$ cat src/rtl/game_pkg.sv
// game_pkg: shared widths, hit entry record and frame FSM state encoding
// for the sprite hit detection slice.
//   COL_W / ROW_W   pixel column / row widths
//   COLOR_W         layer pixel width: [24:1] RGB, [VISIBLE_BIT] visible flag
//   hit_t           FIFO entry {row, col}
//   state_t         frame FSM states
package game_pkg;

  localparam int COL_W       = 12;
  localparam int ROW_W       = 11;
  localparam int COLOR_W     = 25;
  localparam int VISIBLE_BIT = 0;

  typedef struct packed {
    logic [ROW_W-1:0] row;
    logic [COL_W-1:0] col;
  } hit_t;

  typedef enum logic [1:0] {
    WAIT_FRAME = 2'd0,
    SCAN       = 2'd1,
    END_FRAME  = 2'd2
  } state_t;

endpackage

$ cat src/rtl/hit_fifo.sv
// hit_fifo: synchronous FIFO of hit entries, DEPTH entries (power of two).
//   clock  rising-edge clock
//   reset  asynchronous active-low clear (pointers and storage)
//   push   write din when not full (or when a pop happens in the same cycle)
//   pop    advance head when not empty
//   din    entry to store
//   dout   current head entry (combinational read)
//   full   DEPTH entries held
//   empty  no entries held
module hit_fifo
  import game_pkg::*;
#(
  parameter int DEPTH = 4
) (
  input  logic clock,
  input  logic reset,
  input  logic push,
  input  logic pop,
  input  hit_t din,
  output hit_t dout,
  output logic full,
  output logic empty
);

  localparam int AW = (DEPTH > 1) ? $clog2(DEPTH) : 1;

  // Pointers carry one extra bit so full and empty can be told apart.
  logic [AW:0] wr_ptr;
  logic [AW:0] rd_ptr;
  hit_t        mem [DEPTH];
  logic        do_push;
  logic        do_pop;

  always_comb begin
    empty   = (wr_ptr == rd_ptr);
    full    = (wr_ptr[AW] != rd_ptr[AW]) && (wr_ptr[AW-1:0] == rd_ptr[AW-1:0]);
    do_pop  = pop & ~empty;
    // A full FIFO still accepts a write when the head leaves in the same cycle.
    do_push = push & (~full | do_pop);
    dout    = mem[rd_ptr[AW-1:0]];
  end

  always_ff @(posedge clock or negedge reset) begin
    if (!reset) begin
      wr_ptr <= '0;
      rd_ptr <= '0;
      for (int unsigned i = 0; i < 32'(DEPTH); i++) begin
        mem[i] <= '0;
      end
    end else begin
      if (do_push) begin
        mem[wr_ptr[AW-1:0]] <= din;
        wr_ptr              <= wr_ptr + 1'b1;
      end
      if (do_pop) begin
        rd_ptr <= rd_ptr + 1'b1;
      end
    end
  end

endmodule

$ cat src/rtl/hit_detector.sv
// hit_detector: finds bullet/enemy overlap run starts during active scan,
// queues their {row,col} in a FIFO and reports per-frame hit statistics.
//   clock         rising-edge clock
//   reset         asynchronous active-low reset
//   calc          1 = blanking/compute window, 0 = active scan
//   display_col   current pixel column
//   display_row   current pixel row
//   bullet_color  bullet layer pixel, [0] visible
//   enemy_color   enemy layer pixel, [0] visible
//   hit_ready     consumer accepts head entry
//   hit_valid     FIFO non-empty
//   hit_x/hit_y   column/row of head entry
//   hit_count     accepted hits of the previous frame (saturating at 255)
//   overflow      sticky within a frame: a hit was dropped on a full FIFO
// Build option: define HIT_DEDUP_EN to suppress run starts that continue a
// sprite from the previous row (row = last_row+1, |col-last_col| < SIZE).
module hit_detector
  import game_pkg::*;
#(
  parameter int DEPTH = 4,
  parameter int SIZE  = 32
) (
  input  logic               clock,
  input  logic               reset,
  input  logic               calc,
  input  logic [COL_W-1:0]   display_col,
  input  logic [ROW_W-1:0]   display_row,
  input  logic [COLOR_W-1:0] bullet_color,
  input  logic [COLOR_W-1:0] enemy_color,
  input  logic               hit_ready,
  output logic               hit_valid,
  output logic [COL_W-1:0]   hit_x,
  output logic [ROW_W-1:0]   hit_y,
  output logic [7:0]         hit_count,
  output logic               overflow
);

  logic             calc_q;
  logic             ovl_q;
  logic             ovl_prev;
  logic [COL_W-1:0] col_q;
  logic [ROW_W-1:0] row_q;
  state_t           state;
  logic             armed;
  logic [7:0]       frame_cnt;
  logic             active;
  logic             cand;
  logic             suppress;
  logic             push;
  logic             pop;
  logic             full;
  logic             empty;
  logic             accept;
  logic             drop;
  hit_t             entry;
  hit_t             head;
  logic             unused_color;

  // Only the visible flags matter here; the RGB fields are ignored.
  assign unused_color = ^{bullet_color, enemy_color};

  always_ff @(posedge clock or negedge reset) begin
    if (!reset) begin
      calc_q   <= 1'b0;
      col_q    <= '0;
      row_q    <= '0;
      ovl_q    <= 1'b0;
      ovl_prev <= 1'b0;
    end else begin
      calc_q   <= calc;
      col_q    <= display_col;
      row_q    <= display_row;
      ovl_q    <= bullet_color[VISIBLE_BIT] & enemy_color[VISIBLE_BIT];
      ovl_prev <= ovl_q;
    end
  end

  // armed records that a blanking window has been seen, so that after reset
  // the FSM waits for a complete active period instead of joining mid-frame.
  always_ff @(posedge clock or negedge reset) begin
    if (!reset) begin
      state <= WAIT_FRAME;
      armed <= 1'b0;
    end else begin
      if (calc_q) begin
        armed <= 1'b1;
      end else if (state == WAIT_FRAME) begin
        armed <= 1'b0;
      end
      case (state)
        WAIT_FRAME: if (armed && !calc_q) state <= SCAN;
        SCAN:       if (calc_q) state <= END_FRAME;
        END_FRAME:  state <= WAIT_FRAME;
        default:    state <= WAIT_FRAME;
      endcase
    end
  end

  // The first active pixel arrives while the FSM is still leaving WAIT_FRAME;
  // counting that cycle as scanning keeps pixel (row,0) of the frame.
  always_comb begin
    active = ~calc_q & ((state == SCAN) | ((state == WAIT_FRAME) & armed));
    cand   = active & ovl_q & (~ovl_prev | (col_q == '0));
  end

`ifdef HIT_DEDUP_EN
  localparam logic [COL_W:0] SIZE_W = (COL_W+1)'(SIZE);

  logic [ROW_W-1:0] last_row;
  logic [COL_W-1:0] last_col;
  logic [COL_W:0]   col_diff;
  logic [COL_W:0]   col_dist;

  always_comb begin
    col_diff = {1'b0, col_q} - {1'b0, last_col};
    col_dist = col_diff[COL_W] ? (~col_diff + 1'b1) : col_diff;
    suppress = (row_q == (last_row + ROW_W'(1))) && (col_dist < SIZE_W);
  end

  always_ff @(posedge clock or negedge reset) begin
    if (!reset) begin
      last_row <= '0;
      last_col <= '0;
    end else if (state == END_FRAME) begin
      last_row <= '0;
      last_col <= '0;
    end else if (cand) begin
      last_row <= row_q;
      last_col <= col_q;
    end
  end
`else
  logic unused_size;
  assign unused_size = (SIZE != 0);

  always_comb begin
    suppress = 1'b0;
  end
`endif

  always_comb begin
    push      = cand & ~suppress;
    hit_valid = ~empty;
    pop       = hit_valid & hit_ready;
    accept    = push & (~full | pop);
    drop      = push & full & ~pop;
    entry.row = row_q;
    entry.col = col_q;
    hit_x     = head.col;
    hit_y     = head.row;
  end

  hit_fifo #(
    .DEPTH (DEPTH)
  ) u_fifo (
    .clock (clock),
    .reset (reset),
    .push  (push),
    .pop   (pop),
    .din   (entry),
    .dout  (head),
    .full  (full),
    .empty (empty)
  );

  always_ff @(posedge clock or negedge reset) begin
    if (!reset) begin
      frame_cnt <= '0;
      hit_count <= '0;
      overflow  <= 1'b0;
    end else if (state == END_FRAME) begin
      hit_count <= frame_cnt;
      frame_cnt <= '0;
      overflow  <= 1'b0;
    end else begin
      if (accept && (frame_cnt != '1)) begin
        frame_cnt <= frame_cnt + 8'd1;
      end
      if (drop) begin
        overflow <= 1'b1;
      end
    end
  end

endmodule

$ cat config.mk
export PLATFORM = asap7
export DESIGN_NAME = hit_detector
export DESIGN_NICKNAME = d
export VERILOG_FILES = /design/src/rtl/game_pkg.sv /design/src/rtl/hit_fifo.sv /design/src/rtl/hit_detector.sv
export SDC_FILE = /design/constraint.sdc
export NUM_CORES = 1
export LEC_CHECK = 0
export ABC_AREA = 1
export BUFFER_PORTS_ARGS = -buffer_cell BUFx2_ASAP7_75t_R
export CAP_MARGIN = 20
export CORE_UTILIZATION = 54
export CORNER = BC
export DETAILED_ROUTE_END_ITERATION = 6
export PLACE_DENSITY_LB_ADDON = 0.3
export SLEW_MARGIN = 5
export SYNTH_ARGS = -nofsm -noshare
export SYNTH_HDL_FRONTEND = slang
export SYNTH_HIERARCHICAL = 1
export SYNTH_MINIMUM_KEEP_SIZE = 0
export SYNTH_SLANG_ARGS = --single-unit
$ cat constraint.sdc
# times in ps, capacitances in fF
create_clock -name clock -period 225 [get_ports clock]
set_clock_uncertainty 15 [all_clocks]
set_input_delay 11.25 -clock clock [delete_from_list [all_inputs] [get_ports clock]]
set_output_delay 11.25 -clock clock [all_outputs]
set_load 1 [all_outputs]
==> summary.txt, run 1 <==
Status
  • Outcome: complete, but fails checks
  • Failing checks: setup timing

Worst setup path
  • Crit path launch type: flip-flop
  • Most frequent CP cell: BUFx6f
  • CP delay by family, top: buffers and inverters
  • CP Data Required Time: approximately 260 ps
  • CP peak stage delay: about 45 ps
  • Arr. time, crit path: about 280 ps
  • Crit path buf inv count: 4
  • Worst Setup Path Type: flip-flop to flip-flop
  • CP max-delay cell: DFFASRHQNx1
  • CP cell instances: BUFx3, XOR2x1, NOR2x1, AND2x4, NOR2x2, INVx2, AOI21x1, BUFx6f, BUFx6f, NAND3x1, NAND2x1
  • Endpoint class of the critical path: flip-flop
  • CP max FO: 5

Clock network
  • Clk root buf: BUFx4
  • # clock sinks: 144
  • Clock Tree Buf Depth: 2
  • H-tree level count: 4
  • Clk slew on worst S/H paths: between 10 and 15 ps
  • Worst-Skew Late Latency: about 62 ps
  • TritonCTS buffer count: 17
  • CTS tree: built

Finish
  • # fillers: between 1,000 and 1,500
  • Layout Nets: 1,324
  • ANT cells: 0
  • Area delta synth->final: 29.5%
  • Share of layout cells above drive strength 1: a little under two fifths
  • Commonest non-fill, non-tap cell in the layout: BUFx2
  • Most frequent cells in the layout: BUFx2, INVx1, DFFASRHQNx1, TIEHIx1, OAI21x1
  • Post-layout util: 71.7%

Global route
  • Vias in the first global route: 8,140
  • Total track usage: about a tenth
  • First-pass GRT wire length: 4040 µm
  • Pin count of the biggest net entering global routing: 51
  • GRT overflow: 0

Timing
  • Period utilisation layout: 110%
  • Final Worst Setup Slack: -23.0 ps
  • Final setup violating endpoints: approximately 130
  • Worst Tran Pin Value: around 130 ps
  • RSZ-0062 raised after global routing: yes
  • Fmax: slightly above 4000 MHz
  • WHS: 4.32 ps
  • Post-route setup TNS: -2328 ps
  • Min Tclk post-route: between 200 and 250 ps
  • Max-slew headroom: 60.3%
  • Max Slew Vio Count: 0
  • Final hold violations: 0

Drt
  • DR DRC count: 0
  • Vias: about 8,600
  • First-pass DRT Iterations: 3
  • DR iter-0 viols: around 150
  • Routed Antenna Nets: 0
  • Final WL: 2530 µm
  • Avg Vias per Cell: between 6 and 7
  • WL/cell: 1.84 µm
  • Routed wl M4: about 190 µm
  • DRT M2 WL: approximately 900 µm
  • M3 WL: roughly 1400 µm

Synth
  • Cells after synthesis: 850
  • Yosys top cell by area: DFFASRHQNx1
  • Warnings, synthesis: 33
  • Synthesized area: ~130 µm²
  • Mean post-synth cell area: 0.152 µm²
  • Share of the synthesized area in the top cell type: 42.3%
  • Area contributors post-synth: DFFASRHQNx1, OAI21x1, NAND3x1
  • Post-synth cell types: 27
  • Post-synthesis sequential area ratio: 42.3%
  • Flops & latches, synth: about 140

Placed design
  • RD Place Congestion: around 0.55
  • Post-DP HPWL: 1550 µm
  • Pre-CTS setup slack: -8.79 ps
  • Port-buffer cells: 61

Floorplanning
  • Starting density of the core: 55.4%
  • Die Wd: ~17 µm
  • CORE AREA: 233 µm²
  • Die Y: about 17 µm
  • IO Count: 110
  • DIE AREA: between 300 and 400 µm²
  • Core Rows: between 50 and 60

Power and ir drop
  • Leakage power: roughly 90 nW
  • Power density over the cells: roughly 30,000 mW/mm²
  • Post-layout power: between 0.005 and 0.006 W
  • VDD IR max: 15.8 mV

Worst hold path
  • Worst hold path class: primary input to flip-flop

Flow run
  • Max-cap violations: 0
[report_power, final]
group	leakage [nW]	internal, W	switching, W
clock	5.00	0.000618	0.000389
sequential	15.7	0.00121	0.000150
combinational	69.8	0.00113	0.00159
total	90.5	0.00296	0.00213
[cell families (layout without fill, tap and decap cells)]
family                    after synthesis  in the layout  synth area share [%]
other                                   2            144                0.0679
and+or+nand+nor                       268            268                  28.5
xor gates and xnor gates               12             12                  1.52
DFF                                   144            144                  42.3
AOI/OAI and AO/OA                     194            194                  16.5
buffers and inverters                 230            497                  11.0
[worst paths after layout]
path | start | end | slack [ps] | cells past startpoint
max in group asynchronous | reset | frame_cnt[6]$_DFFE_PN0P_ | 133 | 7
worst min register to register | frame_cnt[5]$_DFFE_PN0P_ | frame_cnt[5]$_DFFE_PN0P_ | 24 | 1
worst max-delay path | u_fifo/rd_ptr[0]$_DFFE_PN0P_ | u_fifo/mem[7]$_DFFE_PN0P_ | -23 | 11
worst max register to register | u_fifo/rd_ptr[0]$_DFFE_PN0P_ | u_fifo/mem[7]$_DFFE_PN0P_ | -23 | 11
worst min-delay path | display_row[0] | row_q[0]$_DFF_PN0_ | 4 | 7
min in group asynchronous | reset | u_fifo/mem[76]$_DFFE_PN0P_ | 12 | 7
[tightest hold or removal path: cells and delay by family]
family | cells | cell delay, ps
buffers and inverters | 7 | 82
[synthesized netlist by cell type, drive strengths merged]
cell and instances:
INV 152, DFFASRHQN 144, NAND2 110, OAI21 105
NAND3 100, BUF 78, AO21 55, NOR2 50
AO22 23, XOR2 9, AOI21 8, AND2 5
OA21 3, XNOR2 3, NOR3 2, TIEHI 2
AND3 1
[layout make-up]
cell class                 count  area (µm²)  share of cell area [%]
clock inverter                 6       0.510                   0.306
clock buffer                  25        4.90                    2.93
timing repair buffer         314        28.9                    17.3
sequential                   144        54.6                    32.7
inverter                     152        6.75                    4.04
tie                          144        6.30                    3.77
multi-input combinational    474        61.7                    37.0
tap                          112        3.27                    1.96
[per-stage QoR]
step | instances | area, µm²
final | 1371 | 167
after CTS | 1365 | 164
after floorplan | 992 | 135
after global routing | 1371 | 167
after detailed placement | 1159 | 143
after global placement | 1159 | 143
[per-layer routing]
metal | part of all wire [%] | track usage (%)
M2 | 36 | 23.5
M3 | 55 | 22.6
M4 | 7.6 | 2.32
M5 | 1.6 | 1.88
M6 | 0 | 0
M7 | 0 | 0
[repair_timing]
action                                  in CTS  in global routing
gates cloned                                 4                  4
setup buffers                               13                  3
hold buffers                               158                  1
endpoints found under the setup margin     122                130
resized for setup                           84                 38
hold endpoints to repair                   173                  1
pin swaps                                   23                 24
[sequential cells by signal (all words and copies together), names as in the netlist]
register and cells:
row_q 11, ovl_q 1, col_q 12, u_fifo/rd_ptr 3
hit_count 8, state 2, u_fifo/wr_ptr 3, armed 1
u_fifo/mem 92, calc_q 1, overflow 1, frame_cnt 8
ovl_prev 1
No activity file was read; power rests on OpenSTA's default activity.
==> run 2: changes to the inputs <==
- ABC_AREA: 1 -> not set
- CORE_MARGIN: not set -> 1
- CORE_UTILIZATION: 54 -> 30
==> summary.txt, run 2 <==
Synth
  • Yosys top cell by area: DFFASRHQNx1
  • Top cells by count, synth: INVx1, DFFASRHQNx1, AND3x1, AO21x1, AO21x2
  • Top FF cell, synth: DFFASRHQNx1
  • Mean post-synth cell area: 0.142 µm²
  • Post-synth cell types: 30
  • Synthesized area: 104 µm²
  • Warnings, synthesis: 33
  • Async SR Flop Fraction: 100%
  • Area contributors post-synth: DFFASRHQNx1, AND3x1, INVx1
  • Post-synthesis sequential area ratio: approximately 53%
  • Flops & latches, synth: ~140
  • Top-count cell post-synth: INVx1
  • Share of the synthesized area in the top cell type: 52.6%
  • Cells after synthesis: around 730

Power and ir drop
  • Switch share: 34.4%
  • Reg power frac: 30.7%
  • Internal: a little over 0.003 W
  • Leakage power: about 80 nW
  • VDD IR max: 9.28 mV
  • Switch Pwr: between 0.0015 and 0.002 W
  • Comb power frac: around half
  • Clock power share: approximately a fifth
  • Power density over the cells: approximately 33,000 mW/mm²

Finish
  • Share of layout cells above drive strength 1: 43.3%
  • Reg with most FFs: u_fifo/mem
  • Design Area, Final: about 140 µm²
  • ANT cells: 0
  • Max FFs per register: 92
  • Area delta synth->final: 38.6%
  • Most frequent cells in the layout: BUFx2, DFFASRHQNx1, TIEHIx1, INVx1, AND3x1
  • Largest regs: u_fifo/mem (92), col_q (12), row_q (11)
  • # fillers: ~1,700
  • Commonest non-fill, non-tap cell in the layout: BUFx2
  • Finished Layout Cells: approximately 1,300
  • Layout Nets: approximately 1,300

Timing
  • Max Slew Vio Count: 0
  • Final hold violations: 0
  • Fmax: 3910 MHz
  • Worst Tran Pin Value: between 150 and 200 ps
  • RSZ-0062 raised after global routing: yes
  • Min Tclk post-route: ~260 ps
  • Max-slew headroom: between 30% and 40%
  • Final Worst Setup Slack: -30.8 ps
  • Period utilisation layout: 114%
  • Final setup violating endpoints: approximately 130

Worst setup path
  • CP max-delay cell: DFFASRHQNx1
  • Worst Setup Path Type: flip-flop to flip-flop
  • Register-to-Register Path Depth: 10
  • CP cell instances: XOR2x2, OR3x1, INVx1, INVx2, AND2x4, OR4x2, BUFx6f, BUFx4, AND3x1, AO21x2
  • FF-to-FF End: u_fifo/mem[60]$_DFFE_PN0P_
  • Crit path launch type: flip-flop
  • CP peak stage delay: 47 ps
  • Endpoint class of the critical path: flip-flop
  • CP Data Required Time: about 270 ps
  • Crit path buf inv count: 4
  • Arr. time, crit path: just under 300 ps
  • Reg2Reg Setup Slack: -31 ps
  • CP delay by family, top: simple AND/OR/NAND/NOR gates
  • CP max FO: 14
  • Reg-to-Reg Start: u_fifo/rd_ptr[1]$_DFFE_PN0P_

Drt
  • DR iter-0 viols: roughly 150
  • DR DRC count: 0
  • Vias: 8,243
  • DRT M2 WL: 1080 µm
  • Final WL: between 2000 and 3000 µm
  • Routed wl M4: between 200 and 250 µm
  • Top routing layer in use: M5
  • Avg Vias per Cell: 6.24
  • First-pass DRT Iterations: 4
  • M3 WL: 1370 µm
  • WL/cell: 2.06 µm
  • Routed Antenna Nets: 0

Floorplanning
  • IO Count: 110
  • Die Wd: a little over 20 µm
  • Die Y: ~20 µm
  • Starting density of the core: between 30% and 40%
  • DIE AREA: around 420 µm²
  • Core Rows: between 60 and 70
  • CORE AREA: roughly 340 µm²

Worst hold path
  • Hold Crit Start: display_col[11]
  • Worst hold path class: primary input to flip-flop
  • Hold Path Depth: 7
  • Worst hold endpoint: col_q[11]$_DFF_PN0_

Global route
  • Total track usage: under 10%
  • Vias in the first global route: ~7,800
  • Pin count of the biggest net entering global routing: 46
  • GRT overflow: 0
  • First-pass GRT wire length: about 4200 µm

Clock network
  • Clock Tree Buf Depth: 2
  • CTS tree: built
  • Worst-Skew Late Latency: approximately 63 ps
  • Clk root buf: BUFx4
  • TritonCTS buffer count: 17
  • # clock sinks: around 140
  • Clk slew on worst S/H paths: around 13 ps
  • H-tree level count: 4

Placed design
  • RD Place Congestion: roughly 0.54
  • Placed inst area: about 120 µm²
  • Dpl cells: between 1,000 and 1,500
  • Pre-CTS setup slack: -29.5 ps
  • Post-DP HPWL: around 1500 µm
  • Port-buffer cells: 61

Flow run
  • Max-cap violations: 0

Status
  • Failing checks: setup timing
  • Outcome: complete, but fails checks
==> run 2: cell count changes after synthesis, sizes merged, moves of 6 or more <==
cell	before	now
AND3	1	82
AND4	0	7
AO21	55	121
AO22	23	0
BUF	78	48
INV	152	146
NAND2	110	35
NAND3	100	0
NOR2	50	30
OA21	3	34
OA211	0	23
OAI21	105	1
OR3	0	34
XOR2	9	3
==> run 2: logic make-up (layout without fill, tap and decap cells) <==
family	count (synthesis)	after routing	synth area share [%]
AND/OR/NAND/NOR	199	200	17.5
buffers and inverters	194	505	10.6
AO/OA/AOI/OAI	183	183	17.6
flip-flops	144	144	52.6
XOR/XNOR	10	10	1.56
other	2	144	0.0843
==> run 2: timing repair <==
item | CTS | global route
cloned | 14 | 3
resized for setup | 57 | 11
hold buffers | 167 | 0
setup buffers | 15 | 5
hold endpoints to repair | 133 | 0
setup endpoints to repair | 126 | 127
pin swaps | 46 | 38
==> run 2: worst max-delay path by stage <==
stage,depth (start not counted),slack [ps],from,endpoint
finish,10,-31,u_fifo/rd_ptr[1]$_DFFE_PN0P_,u_fifo/mem[60]$_DFFE_PN0P_
global route,6,-38,u_fifo/rd_ptr[1]$_DFFE_PN0P_,hit_y[0]
CTS,6,-31,u_fifo/rd_ptr[1]$_DFFE_PN0P_,hit_y[0]
detailed placement,9,-30,u_fifo/rd_ptr[2]$_DFFE_PN0P_,u_fifo/wr_ptr[0]$_DFFE_PN0P_
global placement,9,-29,u_fifo/rd_ptr[2]$_DFFE_PN0P_,u_fifo/wr_ptr[0]$_DFFE_PN0P_
floorplan,11,-34,u_fifo/rd_ptr[0]$_DFFE_PN0P_,u_fifo/mem[69]$_DFFE_PN0P_
==> run 2: per-stage QoR <==
step	total power (W)	utilization, %	hold WS, ps	TNS (ps)
floorplan	0.00300	-	-20.7	-3027
global placement	0.00340	35.5	-2.68	-2305
detailed placement	0.00341	35.5	-2.63	-2329
CTS	0.00469	42.0	0.0158	-3234
global route	0.00486	42.3	1.53	-4120
finish	0.00470	42.3	3.24	-3265
==> run 2: power groups by stage <==
stage          sequential (W)  combinational [W]  clock (W)
4_1_cts               0.00144            0.00230   0.000947
3_3_place_gp          0.00146            0.00194          0
3_5_place_dp          0.00146            0.00195          0
2_1_floorplan         0.00145            0.00155          0
5_1_grt               0.00146            0.00242   0.000978
6_report              0.00144            0.00232   0.000939
==> run 2: final cells by class <==
| type | instances | area [µm²] | area share, % |
|---|---|---|---|
| timing repair buffer | 328 | 29.0 | 20.2 |
| inverter | 146 | 6.50 | 4.52 |
| clock inverter | 8 | 0.656 | 0.456 |
| sequential | 144 | 54.6 | 38.0 |
| tie | 144 | 6.30 | 4.38 |
| tap | 136 | 3.97 | 2.76 |
| multi-input combinational | 393 | 38.5 | 26.8 |
| clock buffer | 23 | 4.27 | 2.97 |
==> run 2: metal layers <==
layer / vias up / global-route usage (%)
M2: 4640 / 18.9
M1: 3099 / -
M5: 0 / 1.77
M3: 454 / 16.4
M4: 50 / 1.73
M7: - / 0
M6: 0 / 0
==> run 2: tightest hold or removal path: cells and delay by family <==
kind	cells	cell delay [ps]
buffers and inverters	7	82
==> run 3: changes to the inputs <==
- SYNTH_HIERARCHICAL: 1 -> not set
- SYNTH_MINIMUM_KEEP_SIZE: 0 -> not set
==> summary.txt, run 3 <==
Worst setup path
  • FF-to-FF End: u_fifo.mem[4]$_DFFE_PN0P_
  • Reg-to-Reg Start: u_fifo.rd_ptr[0]$_DFFE_PN0P_
  • Reg2Reg Setup Slack: -17 ps
  • Worst Setup Path Type: flip-flop to primary output
  • Arr. time, crit path: 219 ps
  • Critical Path Start: u_fifo.rd_ptr[1]$_DFFE_PN0P_
  • Crit path launch type: flip-flop
  • CP Data Required Time: roughly 200 ps
  • Register-to-Register Path Depth: 7
  • CP max FO: 39
  • Endpoint class of the critical path: primary output

Clock network
  • CTS tree: built
  • Clk slew on worst S/H paths: approximately 12 ps
  • Clock Tree Buf Depth: 2
  • H-tree level count: 4
  • # clock sinks: 144
  • Worst-Skew Late Latency: ~63 ps
  • Clk root buf: BUFx4
  • TritonCTS buffer count: 17

Timing
  • Max Slew Vio Count: 0
  • Worst Tran Pin Value: approximately 200 ps
  • Final Worst Setup Slack: -20.2 ps
  • Period utilisation layout: 109%
  • Final setup violating endpoints: around 120
  • Post-route setup TNS: -1429 ps
  • Min Tclk post-route: ~250 ps
  • Fmax: between 4000 and 5000 MHz
  • Max-slew headroom: between 30 and 40%
  • RSZ-0062 raised after global routing: yes
  • Final hold violations: 0

Synth
  • Warnings, synthesis: 1
  • Top cells by count, synth: DFFASRHQNx1, NAND2x1, INVx1, OA21x2
  • Cells after synthesis: 634
  • Async SR Flop Fraction: between 90% and 100%
  • Top FF cell, synth: DFFASRHQNx1
  • Synthesized area: roughly 100 µm²
  • Yosys top cell by area: DFFASRHQNx1
  • Area contributors post-synth: DFFASRHQNx1, NAND2x1, OA21x2
  • Share of the synthesized area in the top cell type: 54.7%
  • Top-count cell post-synth: DFFASRHQNx1
  • Post-synthesis sequential area ratio: between 50 and 60%
  • Post-synth cell types: 30
  • Flops & latches, synth: 144
  • Mean post-synth cell area: between 0.15 and 0.2 µm²

Worst hold path
  • Hold Crit Start: display_col[11]
  • Worst hold endpoint: col_q[11]$_DFF_PN0_
  • Hold Path Depth: 7
  • Worst hold path class: primary input to flip-flop

Finish
  • Post-layout util: about 44%
  • Finished Layout Cells: about 1,200
  • Most frequent cells in the layout: BUFx2, DFFASRHQNx1, TIEHIx1, INVx1, BUFx3
  • Design Area, Final: between 100 and 150 µm²
  • Reg with most FFs: u_fifo.mem
  • Area delta synth->final: 44.4%
  • Max FFs per register: ~90
  • Commonest non-fill, non-tap cell in the layout: BUFx2
  • ANT cells: 0
  • Layout Nets: around 1,200
  • Share of layout cells above drive strength 1: between 40 and 50%
  • Largest regs: u_fifo.mem (92), col_q (12), row_q (11)

Drt
  • DR iter-0 viols: between 150 and 200
  • WL/cell: between 1.5 and 2 µm
  • First-pass DRT Iterations: 4
  • Final WL: approximately 2400 µm
  • DR DRC count: 0
  • Avg Vias per Cell: between 6 and 7
  • Vias: between 7,000 and 8,000
  • Routed Antenna Nets: 0

Global route
  • First-pass GRT wire length: 3550 µm
  • GRT overflow: 0
  • Vias in the first global route: slightly below 7,000
  • Total track usage: around 6.9%
  • Pin count of the biggest net entering global routing: between 50 and 60

Placed design
  • Port-buffer cells: 61
  • Placed inst area: around 120 µm²
  • Dpl cells: just under 1,000
  • RD Place Congestion: approximately 0.52
  • Post-DP HPWL: 1280 µm

Floorplanning
  • Starting density of the core: between 30% and 40%
  • CORE AREA: about 330 µm²
  • Die Y: roughly 20 µm
  • DIE AREA: 409 µm²
  • Core Rows: 67
  • Die Wd: around 20 µm
  • IO Count: between 100 and 150

Power and ir drop
  • Power density over the cells: between 30,000 and 40,000 mW/mm²
  • Leakage power: ~82 nW
  • VDD IR max: around 9.4 mV
  • Post-layout power: between 0.004 and 0.005 W

Flow run
  • Max-cap violations: 0

Status
  • Outcome: complete, but fails checks
  • Failing checks: setup timing
-- run 3: cell count changes after synthesis, moves of 12 or more --
cell     previous run  this run
AND2x2              5        49
AND3x1             79         6
AO21x1             61        49
AO21x2             60         0
AOI21x1             3        49
INVx1             146        68
NAND2x1            31        78
OA21x2             34        59
OR3x1              34        12
-- run 3: final cells by class --
| cell class | count | area [µm²] |
|---|---|---|
| tap | 134 | 3.91 |
| clock buffer | 22 | 4.32 |
| clock inverter | 10 | 0.889 |
| multi-input combinational | 384 | 43.5 |
| fill | 1682 | 185 |
| tie | 144 | 6.30 |
| timing repair buffer | 324 | 27.6 |
| sequential | 144 | 54.6 |
| inverter | 68 | 3.00 |
-- run 3: what timing repair did --
action	CTS	global route
setup buffers	7	10
pin swaps	10	14
setup endpoints to repair	40	125
resized for setup	46	89
gates cloned	10	10
hold buffers	170	3
endpoints found under the hold margin	173	5
-- run 3: how the worst max path moves through the flow --
stage / end / slack [ps] / cells after the start
2_1_floorplan: u_fifo.mem[69]$_DFFE_PN0P_ / -4 / 7
3_3_place_gp: frame_cnt[2]$_DFFE_PN0P_ / 0.6 / 6
3_5_place_dp: frame_cnt[2]$_DFFE_PN0P_ / -0.3 / 6
4_1_cts: hit_x[6] / -20 / 5
5_1_grt: hit_x[6] / -27 / 5
6_report: hit_x[9] / -20 / 5
-- run 3: layer usage --
layer	vias up	global-route usage (%)	wire (µm)
M7	-	0	0
M6	0	0	0
M5	0	1.83	53
M4	55	1.67	156
M3	325	14.4	1210
M2	4279	15.9	937
M1	2828	-	-
-- run 3: critical path, cell delays in order, from the launching register on --
cell         delay [ps]
DFFASRHQNx1          45
BUFx6f               20
BUFx12f              19
OA211x2              30
AO21x1               17
BUFx3                13
-- run 3: cell families (layout without fill, tap and decap cells) --
group,after synthesis,after routing,share of synthesized area (%)
AND/OR/NAND/NOR,188,190,17.1
other,1,144,0.0439
AO/OA/AOI/OAI,186,186,19.6
buffers and inverters,107,424,7.21
XOR/XNOR,8,8,1.29
flip-flops,144,144,54.7
-- run 3: power by group --
| group | switching (W) | internal, W | leakage [nW] |
|---|---|---|---|
| sequential | 0.000219 | 0.00144 | 17.1 |
| clock | 0.000417 | 0.000561 | 4.76 |
| combinational | 0.000898 | 0.00116 | 59.8 |
-- run 3: stage by stage --
step / hold WS [ps] / worst slack [ps]
floorplan: -20.7 / -4.29
global placement: -2.68 / 0.551
detailed placement: -2.64 / -0.306
CTS: 0.0380 / -20.0
global route: 0.353 / -26.6
finish: 3.33 / -20.2
